File: src/rtl/approx_add_pipe.sv
// Two-stage pipelined approximate unsigned adder with a selectable low-part approximation,
// an exact reference sum, and on-chip error statistics gathered on each output handshake.
module approx_add_pipe #(
   parameter int W     = 12,
   parameter int K     = 4,
   parameter int CNT_W = 32,
   parameter int SUM_W = 40
) (
   input  logic             clk,
   input  logic             rst,
   input  logic             in_valid,
   output logic             in_ready,
   input  logic [W-1:0]     in_a,
   input  logic [W-1:0]     in_b,
   input  logic [1:0]       in_mode,
   output logic             out_valid,
   input  logic             out_ready,
   output logic [W:0]       out_sum,
   output logic [W:0]       out_exact,
   output logic [K:0]       out_err,
   input  logic             stat_clr,
   output logic [CNT_W-1:0] stat_samples,
   output logic [CNT_W-1:0] stat_errs,
   output logic [K:0]       stat_max,
   output logic [SUM_W-1:0] stat_sum
);

   logic             v1_q, v1_d;
   logic [W-1:0]     a1_q, a1_d, b1_q, b1_d;
   logic [1:0]       mode1_q, mode1_d;
   logic             v2_q, v2_d;
   logic [W:0]       sum2_q, sum2_d, exact2_q, exact2_d;
   logic [K:0]       err2_q, err2_d;
   logic [CNT_W-1:0] samples_q, samples_d, errs_q, errs_d;
   logic [K:0]       max_q, max_d;
   logic [SUM_W-1:0] esum_q, esum_d;

   logic adv1, adv2, out_hs;

   assign adv2     = !v2_q | out_ready;
   assign adv1     = !v1_q | adv2;
   assign in_ready = adv1;
   assign out_hs   = v2_q & out_ready;

   // Stage 1: capture operands and mode on the input handshake only.
   always_comb begin
      v1_d    = v1_q;
      a1_d    = a1_q;
      b1_d    = b1_q;
      mode1_d = mode1_q;
      if (adv1) begin
         v1_d = in_valid;
         if (in_valid) begin
            a1_d    = in_a;
            b1_d    = in_b;
            mode1_d = in_mode;
         end
      end
   end

   logic [K-1:0] low;
   logic         carry;
   logic [W-K:0] upper;
   logic [W:0]   approx, exact, diff;

   always_comb begin
      low   = '0;
      carry = 1'b0;
      case (mode1_q)
         2'd1: begin
            low        = {K{1'b1}};
            low[K-1]   = a1_q[K-1] ^ b1_q[K-1];
            carry      = a1_q[K-1] & b1_q[K-1];
         end
         2'd2: begin
            low   = a1_q[K-1:0] | b1_q[K-1:0];
            carry = a1_q[K-1] & b1_q[K-1];
         end
         default: ;
      endcase
      upper  = {1'b0, a1_q[W-1:K]} + {1'b0, b1_q[W-1:K]} + {{(W-K){1'b0}}, carry};
      exact  = {1'b0, a1_q} + {1'b0, b1_q};
      approx = (mode1_q == 2'd0) ? exact : {upper, low};
      // Error magnitude always fits in K+1 bits: only the low part is approximated.
      diff   = (approx >= exact) ? (approx - exact) : (exact - approx);
   end

   always_comb begin
      v2_d     = v2_q;
      sum2_d   = sum2_q;
      exact2_d = exact2_q;
      err2_d   = err2_q;
      if (adv2) begin
         v2_d = v1_q;
         if (v1_q) begin
            sum2_d   = approx;
            exact2_d = exact;
            err2_d   = diff[K:0];
         end
      end
   end

   logic [SUM_W:0] esum_ext;
   logic           err_nz;

   always_comb begin
      err_nz    = |err2_q;
      esum_ext  = {1'b0, esum_q} + (SUM_W+1)'(err2_q);
      samples_d = samples_q;
      errs_d    = errs_q;
      max_d     = max_q;
      esum_d    = esum_q;
      if (stat_clr) begin
         // A coinciding handshake seeds the fresh statistics with that sample.
         samples_d = out_hs ? CNT_W'(1) : '0;
         errs_d    = (out_hs && err_nz) ? CNT_W'(1) : '0;
         max_d     = out_hs ? err2_q : '0;
         esum_d    = out_hs ? SUM_W'(err2_q) : '0;
      end else if (out_hs) begin
         samples_d = (samples_q == '1) ? samples_q : samples_q + CNT_W'(1);
         if (err_nz && errs_q != '1)
            errs_d = errs_q + CNT_W'(1);
         max_d     = (err2_q > max_q) ? err2_q : max_q;
         esum_d    = esum_ext[SUM_W] ? '1 : esum_ext[SUM_W-1:0];
      end
   end

   always_ff @(posedge clk or posedge rst) begin
      if (rst) begin
         v1_q      <= 1'b0;
         a1_q      <= '0;
         b1_q      <= '0;
         mode1_q   <= '0;
         v2_q      <= 1'b0;
         sum2_q    <= '0;
         exact2_q  <= '0;
         err2_q    <= '0;
         samples_q <= '0;
         errs_q    <= '0;
         max_q     <= '0;
         esum_q    <= '0;
      end else begin
         v1_q      <= v1_d;
         a1_q      <= a1_d;
         b1_q      <= b1_d;
         mode1_q   <= mode1_d;
         v2_q      <= v2_d;
         sum2_q    <= sum2_d;
         exact2_q  <= exact2_d;
         err2_q    <= err2_d;
         samples_q <= samples_d;
         errs_q    <= errs_d;
         max_q     <= max_d;
         esum_q    <= esum_d;
      end
   end

   assign out_valid    = v2_q;
   assign out_sum      = sum2_q;
   assign out_exact    = exact2_q;
   assign out_err      = err2_q;
   assign stat_samples = samples_q;
   assign stat_errs    = errs_q;
   assign stat_max     = max_q;
   assign stat_sum     = esum_q;

endmodule

File: config.mk
export PLATFORM = asap7
export DESIGN_NAME = approx_add_pipe
export DESIGN_NICKNAME = d
export VERILOG_FILES = /design/src/rtl/approx_add_pipe.sv
export SDC_FILE = /design/constraint.sdc
export NUM_CORES = 1
export LEC_CHECK = 0
export BUFFER_PORTS_ARGS = -buffer_cell BUFx2_ASAP7_75t_R
export CAP_MARGIN = 20
export CORE_MARGIN = 1
export CORE_UTILIZATION = 45
export CORNER = TC
export DETAILED_ROUTE_END_ITERATION = 8
export PLACE_DENSITY = 0.7
export SETUP_SLACK_MARGIN = 40.0
export SYNTH_ARGS = -nofsm -noshare
export SYNTH_HDL_FRONTEND = slang
export SYNTH_SLANG_ARGS = --single-unit
File: constraint.sdc
# times in ps, capacitances in fF
create_clock -name clk -period 1380 [get_ports clk]
set_clock_uncertainty 15 [all_clocks]
set_input_delay 69 -clock clk [delete_from_list [all_inputs] [get_ports clk]]
set_output_delay 69 -clock clk [all_outputs]
set_load 5 [all_outputs]
# Yosys cells after proc, flatten, opt, wreduce, memory -nomap -nowiden
# Cells that the tools add are included.
[word_totals]
regBits = 168
output_inout_bits = 142
word_cells = 68
[classes]
n_addsub = 8
magnitude_cmp = 2
n_eq_ne = 5
n_mux = 20
bitwise_logic = 6
reduce_logical = 15
[ops]
columns = ["op", "n"]
rows = [
  ["$mux W32", 6],
  ["$mux W40", 3],
  ["$add A32 B1 Y32 const B", 2],
  ["$add A40 B5 Y41", 1],
  ["$eq A32 B32 Y1 const B", 1],
  ["$ne A32 B32 Y1 const B", 1],
  ["$mux W5", 6],
  ["$add A12 B12 Y13", 1],
  ["$ge A13 B13 Y1", 1],
  ["$mux W13", 1],
  ["$reduce_and A2 Y1", 5],
  ["$sub A5 B5 Y5", 2],
  ["$add A8 B8 Y9", 1],
  ["$add A9 B1 Y9", 1],
  ["$pmux W4 S2", 1],
  ["$reduce_bool A2 Y1", 3],
  ["$gt A5 B5 Y1", 1],
  ["$reduce_or A5 Y1", 1],
  ["$or A4 B4 Y4", 1],
  ["$mux W1", 3],
  ["$and A1 B1 Y1", 2],
  ["$eq A2 B1 Y1 const B", 1],
  ["$eq A2 B2 Y1 const B", 1],
  ["$logic_and A1 B1 Y1", 2],
  ["6 further kinds", 8],
]

# Depth between registers and ports, before layout
# Gate-level depths: netlist of run 1.
[logic_depth]
depth_word = 7
depth_mapped = 16

# Worst setup path before layout of run 1
# Ideal clock, no wire load.
[synth_path]
path_type = "reg-to-reg"
startpoint = "register err2_q[0], in the netlist out_err[0]"
endpoint = "register esum_q[27], in the netlist stat_sum[27]"
arrival_time_ps = 558.4
t_required_ps = 1346.0
setup_slack_ps = 787.6
path_stages_with_launch = 17
path_buffers = 3
cell_sequence = "DFFASRHQNx1 OR2x2 BUFx6f FAx1 INVx1 MAJx2 MAJx2 FAx1 INVx1 OR4x1 OR5x1 OR3x1 BUFx2 NAND2x1 BUFx2 OA21x2 OA21x2"
[synth_between]
elab_chain_len = 4
[synth_lines]
columns = ["element", "line", "rtl"]
rows = [
  ["from (decl)", "33", "logic [K:0] err2_q, err2_d;"],
  ["from (signal assigned)", "150", "err2_q <= err2_d;"],
  ["$add A40 B5 Y41", "108", "esum_ext = {1'b0, esum_q} + (SUM_W+1)'(err2_q);"],
  ["$mux W40", "124", "esum_d = esum_ext[SUM_W] ? '1 : esum_ext[SUM_W-1:0];"],
  ["$mux W40", "119", "end else if (out_hs) begin"],
  ["$mux W40", "113", "if (stat_clr) begin"],
  ["to (signal assigned)", "154", "esum_q <= esum_d;"],
  ["to (decl)", "36", "logic [SUM_W-1:0] esum_q, esum_d;"],
]
# No other way between the ends. The select of a mux whose other input is x is not followed.
# A chain may end at the register's enable or synchronous reset.

# Worst setup path after layout of run 1
[layout_path]
startpoint = "register err2_q[0], in the netlist out_err[0]"
endpoint = "register esum_q[15], in the netlist stat_sum[15]"
# Same word-level chain as after synthesis.

==> results of run 1 <==
==> flip-flops by register name, indices dropped and copies added (netlist names) <==
name          count
out_exact        13
out_err           5
mode1_q           2
v1_q              1
stat_max          5
stat_errs        32
stat_samples     32
a1_q             12
stat_sum         40
b1_q             12
out_valid         1
out_sum          13
==> metrics by stage <==
step           utilization [%]  hold WS [ps]
2_1_floorplan                -          41.1
3_3_place_gp              52.0          43.4
3_5_place_dp              52.0          44.1
4_1_cts                   54.2          2.03
5_1_grt                   54.2         0.749
6_report                  54.2          3.90
==> worst min-delay path, delay by kind of cell <==
kind	cells	cell delay (ps)
buffers and inverters	3	78
==> final timing paths <==
kind / from / endpoint / slack [ps] / depth (start not counted)
setup / recovery: out_err[0] / stat_sum[15] / 654 / 13
hold / removal: rst / stat_errs[11] / 4 / 3
setup reg to reg: out_err[0] / stat_sum[15] / 654 / 13
hold reg to reg: out_sum[7] / out_sum[7] / 43 / 1
max in group asynchronous: rst / out_valid / 1188 / 4
min in group clk: in_b[2] / b1_q[2] / 6 / 3
==> metal layers <==
layer  vias up  share of wire (%)  GRT usage (%)
M1        4312                  -              -
M2        6418                 37           22.7
M3         703                 50           19.4
M4         116                 10           2.40
M5           0                2.7           2.27
M6           0                  0              0
M7           -                  0              0
==> cells by family after synthesis <==
kind of cell / Yosys count / synth area share (%)
AND/OR/NAND/NOR: 354 / 21.3
AO/OA/AOI/OAI: 284 / 21.3
buffers and inverters: 241 / 8.15
flip-flops: 168 / 41.7
XOR/XNOR: 54 / 5.67
adder cells (fa/ha/maj): 20 / 1.96
other: 1 / 0.0286
==> power by group through the flow <==
| stage | logic (mW) | registers (mW) | clock network [mW] |
|---|---|---|---|
| 6_report | 0.199 | 0.150 | 0.125 |
| 5_1_grt | 0.209 | 0.151 | 0.131 |
| 4_1_cts | 0.200 | 0.150 | 0.127 |
| 3_5_place_dp | 0.199 | 0.152 | 0 |
| 3_3_place_gp | 0.198 | 0.152 | 0 |
| 2_1_floorplan | 0.174 | 0.144 | 0 |
==> area by class of cell <==
type,instances,area [sq um]
fillers,1766,152
multi-input cells,712,76.7
flip-flops and latches,168,63.7
repair buffers,204,15.0
inverters,183,8.06
tie cells,168,7.35
clock buffers,24,4.48
well taps,134,3.91
clock inverters,8,0.714
==> layout by cell type, fill, tap and decap left out, types with 4 or more instances in the layout <==
master / n
OAI22x1: 6
FAx1: 5
BUFx10: 19
OAI21x1: 44
NOR3x1: 4
BUFx2: 202
OA21x2: 70
XNOR2x2: 41
AOI211x1: 4
AND3x1: 48
AOI21x1: 18
AO21x1: 66
NAND2x1: 60
OA211x2: 24
MAJx2: 15
NOR2x1: 21
INVx1: 181
DFFASRHQNx1: 168
OA22x2: 7
OR5x1: 16
OR2x2: 42
TIEHIx1: 168
INVx4: 7
AND2x2: 42
XOR2x2: 13
OR4x1: 34
AO221x1: 17
OR3x1: 76
AO32x1: 9
==> implementation parameters, run 1 <==
Parameter                              Value

Yosys
  Share of synthesized registers carrying an async set or reset    100%
  Post-synthesis sequential area ratio    41.7%
  Flip-flop cell with the highest count after synthesis    DFFASRHQNx1
  Largest area contributor in the netlist    DFFASRHQNx1
  Share of the synthesized area in the top cell type    41.7%
  Post-Syn Instances    1122
  Per-instance average area after synthesis    approximately 0.14 sq um
  Netlist area before placement    153 sq um
  Yosys Warn Count    1
  Most repeated cell in the gate-level netlist after synthesis    INVx1
  Count of cell types in the netlist    47
  Most area-consuming cells after synthesis    DFFASRHQNx1 42%, INVx1 5.2%, OA21x2 4.7%
  Leading cell types by count after synthesis    183 x INVx1, 168 x DFFASRHQNx1, 76 x OR3x1, 70 x OA21x2, 66 x AO21x1
  Seq cells post-synth    about 170

GRT
  Largest net degree at the start of global routing    between 90 and 100
  Global-route wire length before repair    5200 um
  Overall overflow remaining after global route    0
  Via count of the first global-routing pass    10508
  GR Util All Layers    9.55%

Setup path
  Crit-path slowest cell    NAND2x1
  Critical path fanouts, max    17
  Buffering stage count on the worst path with inverters included    2
  Cell breakdown of the critical path    OR2x2 -> FAx1 -> INVx1 -> MAJx2 -> MAJx2 -> FAx1 -> INVx1 -> OR4x1 -> OR5x1 -> OR3x1 -> NAND2x1 -> OR5x1 -> OA211x2
  Type of the worst setup path    reg -> reg
  WP data required    1430 ps
  Max stage delay on crit path    98 ps
  CP Data Arrival Time    roughly 780 ps
  Sort of element at the end of the critical path    flip-flop
  Family of cells with the greatest summed delay on the critical path    simple AND/OR/NAND/NOR gates
  Kind of start point of the critical path    flip-flop

Floorplanning
  Standard cell core area    332 sq um
  Area of the die    417 sq um
  Number of top-level pins    about 170
  FP Rows    67
  Die Width    20.4 um
  Starting density of the core    46.0%
  Floorplan die height    20.4 um

Power and ir drop
  Logic pwr share    42.0%
  Static leakage    131 nW
  Net Switching    188 uW
  Fraction of power spent switching nets    between 30% and 40%
  Pint    287 uW
  Peak supply drop    935 uV
  Sequential share of power    a little under a third
  Power density over the cells    2640 nW/um^2
  Clock share of power    26.4%
  Total power    474 uW

Clocking
  TritonCTS buffer count    17
  CTS tree    done
  Clk buf depth    2
  Skew-Pair Late Insertion Delay    a little under 90 ps
  CTS Root Buffer Type    BUFx4
  Post-CTS Setup Bufs    0
  Clock sinks    168
  Clk pin slew, worst setup/hold paths    about 18 ps
  H-tree levels    4
  Hold_buf cts    28
  CTS resizes    0

STA
  Highest clock rate    approximately 1400 MHz
  Final setup margin    654 ps
  Transition time at the pin with the least slew margin    224 ps
  Post-layout minimum cycle time    726 ps
  Final setup TNS    0 ps
  RSZ-0062 raised after global routing    false
  Share of the cycle needed by the critical path after routing    52.6%
  Final max-slew violation count    0
  Final setup violation count    0
  Relative slew margins    ~30%
  Number of hold violations in the final report    0

Finish
  Net count, final    1490
  Final cell count without fillers    1601
  Post-route design area    180 sq um
  Count of antenna diodes in the layout    0
  Share of final-layout standard cells stronger than drive strength 1    a little over a third
  Post-synthesis to final-layout area growth    17.7%

Drt
  Number of search-and-repair iterations in the first detailed-routing pass    4
  Post-route DRC    0
  Vias per cell    between 7 and 8
  Iter 0 DRT Violations    312
  Total length of routed M3 wires    1630 um
  DR WL M4    333 um
  Overall via count from detail_route    11549
  Detailed-route wire length per cell    just over 2 um
  Total detailed-routing wirelength    3270 um
  Length of routed wiring on M2    1220 um
  Count of nets left with antenna violations after detail routing    0

Run status
  Status    finished clean

Flow run
  Max capacitance violation total    0

Placed design
  HPWL after DPL    2370 um
  Final Wtd Congestion    0.556
  Setup WS pre-CTS    659 ps
  Number of port buffers    172
  Placed Cells incl. Taps    1541
  Post-placement cell area    173 sq um

Min path
  Classification of the worst-slack hold path    in -> async
No activity file was read; power rests on OpenSTA's default activity.
==> inputs of run 2 (changes only) <==
- clock period: 1380 -> 710 ps (I/O delays scaled with it)
==> run 2 against run 1 <==
  * Via count up 4.0%
  * Fmax rose by 13%
  * Die area did not move
  * Combinational power rose by 100%
  * Non-clock buffer count is 78 higher
  * Sequential power increased by 94%
  * Critical path depth is the same
  * Largest cell class unchanged
  * Count of clock-buffer cells in the layout decreased by 1
  * First-iteration DRC count down 11%
  * Final area rose by 3.1%
  * Setup slack worse by 590 ps
==> implementation parameters, run 2 (same netlist as run 1, synthesis figures left out) <==
Parameter                              Value

Run status
  Status    finished clean

GRT
  GR Util All Layers    9.78% (+0.23 points)
  Via count of the first global-routing pass    10946 (+4.2%)
  Global-route wire length before repair    5340 um (+2.6%)
  Overall overflow remaining after global route    0 (unchanged)
  Largest net degree at the start of global routing    97 (+3.2%)

Clocking
  Clock sinks    168 (unchanged)
  Skew-Pair Late Insertion Delay    90 ps (about the same)
  TritonCTS buffer count    17 (unchanged)
  CTS tree    done
  CTS Root Buffer Type    BUFx4
  Clk buf depth    2 (unchanged)
  H-tree levels    4 (unchanged)
  Clk pin slew, worst setup/hold paths    18 ps (about the same)

Drt
  Total length of routed M3 wires    1720 um (+5.5%)
  Number of search-and-repair iterations in the first detailed-routing pass    4 (unchanged)
  Length of routed wiring on M2    1250 um (+2.4%)
  Count of nets left with antenna violations after detail routing    0 (unchanged)
  Overall via count from detail_route    12007 (+4.0%)
  Iter 0 DRT Violations    278 (-11%)
  Post-route DRC    0 (unchanged)
  DR WL M4    328 um (-1.5%)
  Total detailed-routing wirelength    3390 um (+3.5%)
  Vias per cell    7.15 (-0.86%)
  Detailed-route wire length per cell    2.02 um (-1.3%)

Finish
  Net count, final    1568 (+5.2%)
  Count of antenna diodes in the layout    0 (unchanged)
  Post-synthesis to final-layout area growth    21.3%
  Max reg flops    40 (unchanged)
  Top library cells by usage in the layout, fill and taps aside    279 x BUFx2, 181 x INVx1, 168 x DFFASRHQNx1, 168 x TIEHIx1, 76 x OR3x1
  Share of final-layout standard cells stronger than drive strength 1    38.2% (+3.4 points)
  Final cell count without fillers    1679 (+4.9%)
  Most common cell after layout, fill and taps aside    BUFx2

Floorplanning
  Standard cell core area    332 sq um (unchanged)
  Floorplan die height    20.4 um (unchanged)
  FP Rows    67 (unchanged)
  Area of the die    417 sq um (unchanged)
  Number of top-level pins    173 (unchanged)
  Starting density of the core    46.0% (unchanged)
  Die Width    20.4 um (unchanged)

Setup path
  Buffering stage count on the worst path with inverters included    2 (unchanged)
  Kind of start point of the critical path    flip-flop
  Max stage delay on crit path    80 ps (-17 ps)
  Crit-path slowest cell    DFFASRHQNx1
  WP data required    762 ps (-668 ps)
  Cell breakdown of the critical path    OR2x2 -> FAx1 -> INVx1 -> MAJx2 -> MAJx2 -> FAx1 -> INVx1 -> OR4x1 -> OR5x1 -> OR3x1 -> NAND2x2 -> OR5x1 -> OA211x2
  CP Data Arrival Time    694 ps (-82 ps)
  Family of cells with the greatest summed delay on the critical path    simple AND/OR/NAND/NOR gates
  Sort of element at the end of the critical path    flip-flop
  Type of the worst setup path    reg -> reg
  Critical path fanouts, max    14 (-3)

STA
  Relative slew margins    31.8% (+1.8 points)
  Number of hold violations in the final report    0 (unchanged)
  Final setup TNS    0 ps (unchanged)
  Final max-slew violation count    0 (unchanged)
  Post-layout minimum cycle time    642 ps (-84.1 ps)
  Final setup violation count    0 (unchanged)
  RSZ-0062 raised after global routing    false
  Share of the cycle needed by the critical path after routing    90.4% (+38 points)
  Transition time at the pin with the least slew margin    218 ps (-5.63 ps)
  Highest clock rate    1560 MHz (+13%)

Power and ir drop
  Static leakage    137 nW (+4.1%)
  Total power    931 uW (+96%)
  Power density over the cells    5020 nW/um^2 (+90%)
  Peak supply drop    1810 uV (+94%)

Min path
  Classification of the worst-slack hold path    in -> reg

Placed design
  HPWL after DPL    2390 um (+0.77%)
  Placed Cells incl. Taps    1542 (+0.065%)
  Final Wtd Congestion    0.570 (+2.5%)
  Number of port buffers    172 (unchanged)

Flow run
  Max capacitance violation total    0 (unchanged)
[run 2: metrics by stage]
step	setup WS [ps]	area (sq um)	hold WS [ps]	util [%]
3_5_place_dp	55.7	173	43.8	52.0
5_1_grt	53.6	185	0.0269	55.8
2_1_floorplan	118	160	31.2	-
6_report	67.8	185	5.24	55.8
3_3_place_gp	63.8	173	43.2	52.0
4_1_cts	54.8	184	0.159	55.4
[run 2: final cells by class]
cell class	count	area, sq um
inverter	183	8.06
timing repair buffer	282	20.7
sequential	168	63.7
tap	134	3.91
fill	1773	147
clock inverter	9	0.758
multi-input combinational	712	76.7
tie	168	7.35
clock buffer	23	4.30
[run 2: worst register-to-register path: cells and delay by family, from the launching register on]
kind | cells | stage delay (ps)
and+or+nand+nor | 6 | 317
adders and majority gates | 4 | 140
DFF | 1 | 80
buffers and inverters | 2 | 43
AOI/OAI and AO/OA | 1 | 28
[run 2: final timing paths]
kind / from / to / slack, ps / cells past startpoint
min in group asynchronous: rst / stat_errs[21] / 12 / 5
worst min-delay path: in_b[2] / b1_q[2] / 5 / 5
max in group asynchronous: rst / out_exact[1] / 523 / 6
worst max register to register: out_err[0] / stat_sum[15] / 68 / 13
worst max-delay path: out_err[0] / stat_sum[15] / 68 / 13
worst min register to register: out_sum[7] / out_sum[7] / 42 / 1
[run 2: what timing repair did]
| action | 4_1_cts | 5_1_grt |
|---|---|---|
| gates resized for setup | 0 | 1 |
| endpoints found under the setup margin | 0 | 3 |
| setup buffers | 0 | 0 |
| hold buffers | 86 | 19 |
| endpoints found under the hold margin | 105 | 23 |
[run 2: per-layer routing]
| metal | GRT usage [%] | up-vias | share of wire [%] |
|---|---|---|---|
| M2 | 22.4 | 6692 | 37 |
| M1 | - | 4468 | - |
| M6 | 0 | 0 | 0 |
| M3 | 20.2 | 740 | 51 |
| M7 | 0 | - | 0 |
| M4 | 2.93 | 107 | 9.7 |
| M5 | 2.21 | 0 | 2.7 |
[run 2: report_power, final]
group	internal, mW	total, mW	switching, mW
clock	0.129	0.240	0.111
sequential	0.247	0.291	0.0439
combinational	0.185	0.400	0.214
total	0.561	0.931	0.369
==> inputs of run 3 (changes only) <==
- PLACE_DENSITY: 0.7 -> 0.72
- clock period: 710 -> 530 ps (I/O delays scaled with it)
==> run 3 against run 2 <==
  * Global-route usage increased by 0.52 points
  * Sequential share of layout area decreased by 1.0 points
  * Power increased by 36%
  * Setup slack got worse by 55 ps
  * Routed wire length increased by 3.7%
  * Worst hold slack improved by 5.1 ps
  * Count of clock-buffer cells in the layout decreased by 5
  * Sequential power increased by 31%
  * Non-clock buffer count increased by 51
  * Combinational power increased by 43%
  * Largest cell class unchanged
  * Largest power group unchanged
==> implementation parameters, run 3 (same netlist as run 1, synthesis figures left out) <==
Parameter                              Value

Power and ir drop
  Logic pwr share    45.0% (+2.1 points)
  Net Switching    515 uW (+40%)
  Pint    752 uW (+34%)
  Sequential share of power    30.0% (-1.3 points)
  Peak supply drop    2980 uV (+64%)
  Static leakage    145 nW (+6.4%)
  Clock share of power    25.0% (-0.8 points)
  Fraction of power spent switching nets    40.7% (+1.0 points)
  Power density over the cells    6640 nW/um^2 (+32%)
  Total power    1.27 mW (+36%)

Setup path
  WP data required    583 ps (-178 ps)
  Critical path fanouts, max    4 (-10)
  Type of the worst setup path    reg -> reg
  Worst Reg2Reg Path Length in Cells    14 (+1)
  Kind of start point of the critical path    flip-flop
  Crit-path slowest cell    DFFASRHQNx1
  CP Data Arrival Time    570 ps (-124 ps)
  Sort of element at the end of the critical path    flip-flop
  Max stage delay on crit path    62 ps (-18 ps)
  Cell breakdown of the critical path    OR2x2 -> FAx1 -> INVx1 -> MAJx2 -> MAJx2 -> FAx1 -> BUFx3 -> NAND2x2 -> OR5x1 -> OR4x1 -> OR4x1 -> AO21x1 -> AO221x1 -> INVx1

Finish
  Count of antenna diodes in the layout    0 (unchanged)
  Filler Cells Inserted    1745 (-1.6%)
  Post-route design area    191 sq um (+3.0%)
  Most common cell after layout, fill and taps aside    BUFx2
  Post-synthesis to final-layout area growth    25.0%
  Final design utilization    57.5% (+1.7 points)
  Top library cells by usage in the layout, fill and taps aside    290 x BUFx2, 181 x INVx1, 168 x DFFASRHQNx1, 168 x TIEHIx1, 75 x OR3x1
  Final cell count without fillers    1731 (+3.1%)
  Share of final-layout standard cells stronger than drive strength 1    40.4% (+2.2 points)
  Max reg flops    40 (unchanged)
  Net count, final    1620 (+3.3%)

STA
  Number of hold violations in the final report    0 (unchanged)
  Transition time at the pin with the least slew margin    230 ps (+11.3 ps)
  Final max-slew violation count    0 (unchanged)
  Relative slew margins    28.3% (-3.5 points)
  Final setup violation count    0 (unchanged)
  Final setup margin    13.3 ps (-54.5 ps)
  RSZ-0062 raised after global routing    true
  Highest clock rate    1940 MHz (+24%)
  Post-layout minimum cycle time    517 ps (-125 ps)
  Share of the cycle needed by the critical path after routing    97.5% (+7.0 points)

GRT
  Largest net degree at the start of global routing    86 (-11%)
  GR Util All Layers    10.3% (+0.52 points)
  Via count of the first global-routing pass    11327 (+3.5%)
  Global-route wire length before repair    5580 um (+4.6%)
  Overall overflow remaining after global route    0 (unchanged)

Drt
  Post-route DRC    0 (unchanged)
  Overall via count from detail_route    12212 (+1.7%)
  Detailed-route wire length per cell    2.03 um (+0.60%)
  Number of search-and-repair iterations in the first detailed-routing pass    4 (unchanged)
  Total detailed-routing wirelength    3510 um (+3.7%)
  Vias per cell    7.05 (-1.3%)
  Count of nets left with antenna violations after detail routing    0 (unchanged)
  Iter 0 DRT Violations    359 (+29%)

Min path
  Classification of the worst-slack hold path    in -> reg
  Number of cells traversed by the worst hold path    6 (+1)

Placed design
  Post-placement cell area    175 sq um (+1.2%)
  HPWL after DPL    2460 um (+2.8%)
  Number of port buffers    172 (unchanged)
  Setup WS pre-CTS    -13.3 ps (-69.1 ps)
  Final Wtd Congestion    0.563 (-1.3%)
  Placed Cells incl. Taps    1562 (+1.3%)

Floorplanning
  Floorplan die height    20.4 um (unchanged)
  Starting density of the core    46.0% (unchanged)
  FP Rows    67 (unchanged)
  Standard cell core area    332 sq um (unchanged)
  Number of top-level pins    173 (unchanged)
  Die Width    20.4 um (unchanged)
  Area of the die    417 sq um (unchanged)

Clocking
  Clk pin slew, worst setup/hold paths    20 ps (about the same)
  Clock sinks    168 (unchanged)
  TritonCTS buffer count    17 (unchanged)
  H-tree levels    4 (unchanged)
  CTS Root Buffer Type    BUFx4
  Skew-Pair Late Insertion Delay    89 ps (about the same)
  CTS tree    done
  Clk buf depth    2 (unchanged)

Flow run
  Max capacitance violation total    0 (unchanged)

Run status
  Status    finished clean
run 3: layout make-up:
class | count | area, sq um | area share, %
Clock buffer | 18 | 3.54 | 1.85
Clock inverter | 14 | 1.85 | 0.969
Tie cell | 168 | 7.35 | 3.85
Sequential cell | 168 | 63.7 | 33.3
Tap cell | 134 | 3.91 | 2.05
Inverter | 183 | 8.08 | 4.23
Timing Repair Buffer | 333 | 25.5 | 13.3
Multi-Input combinational cell | 713 | 77.2 | 40.4
run 3: power groups by stage:
stage               logic [mW]  clock network, mW  registers, mW
floorplan                0.452                  0          0.375
global placement         0.536                  0          0.386
detailed placement       0.540                  0          0.387
CTS                      0.571              0.321          0.380
global route             0.598              0.332          0.384
finish                   0.571              0.317          0.380
run 3: per-layer routing:
layer / wire length [um] / track usage (%) / vias up
M5: 79 / 1.93 / 0
M2: 1270 / 23.8 / 6764
M3: 1780 / 21.4 / 775
M1: - / - / 4573
M4: 384 / 3.06 / 100
M6: 0 / 0 / 0
M7: 0 / 0 / -
run 3: final timing paths:
path                             start                to  slack (ps)
min                           in_valid              v1_q          10
max                        stat_sum[0]      stat_sum[29]          13
max reg2reg                stat_sum[0]      stat_sum[29]          13
min reg2reg                 out_sum[7]        out_sum[7]          44
min in group asynchronous          rst       stat_sum[2]          10
max in group asynchronous          rst  stat_samples[15]         398
run 3: what timing repair did:
action / 4_1_cts / 5_1_grt
pin swaps: 26 / 8
cloned: 1 / 0
gates resized for setup: 9 / 2
endpoints found under the hold margin: 134 / 0
setup buffers: 16 / 2
hold buffers: 118 / 0
setup endpoints to repair: 34 / 36
run 3: worst max-delay path: cells and delay by family, from the launching register on:
kind	cells	cell delay, ps
compound gates	2	56
fa+ha+maj	4	114
buf+inv	3	58
flops	1	62
simple gates	5	190
run 3: per-stage QoR:
step	TNS, ps	hold WS [ps]
floorplan	-486	22.2
global placement	-13.2	37.7
detailed placement	-40.1	37.2
CTS	0	6.99
global route	0	6.90
finish	0	10.3
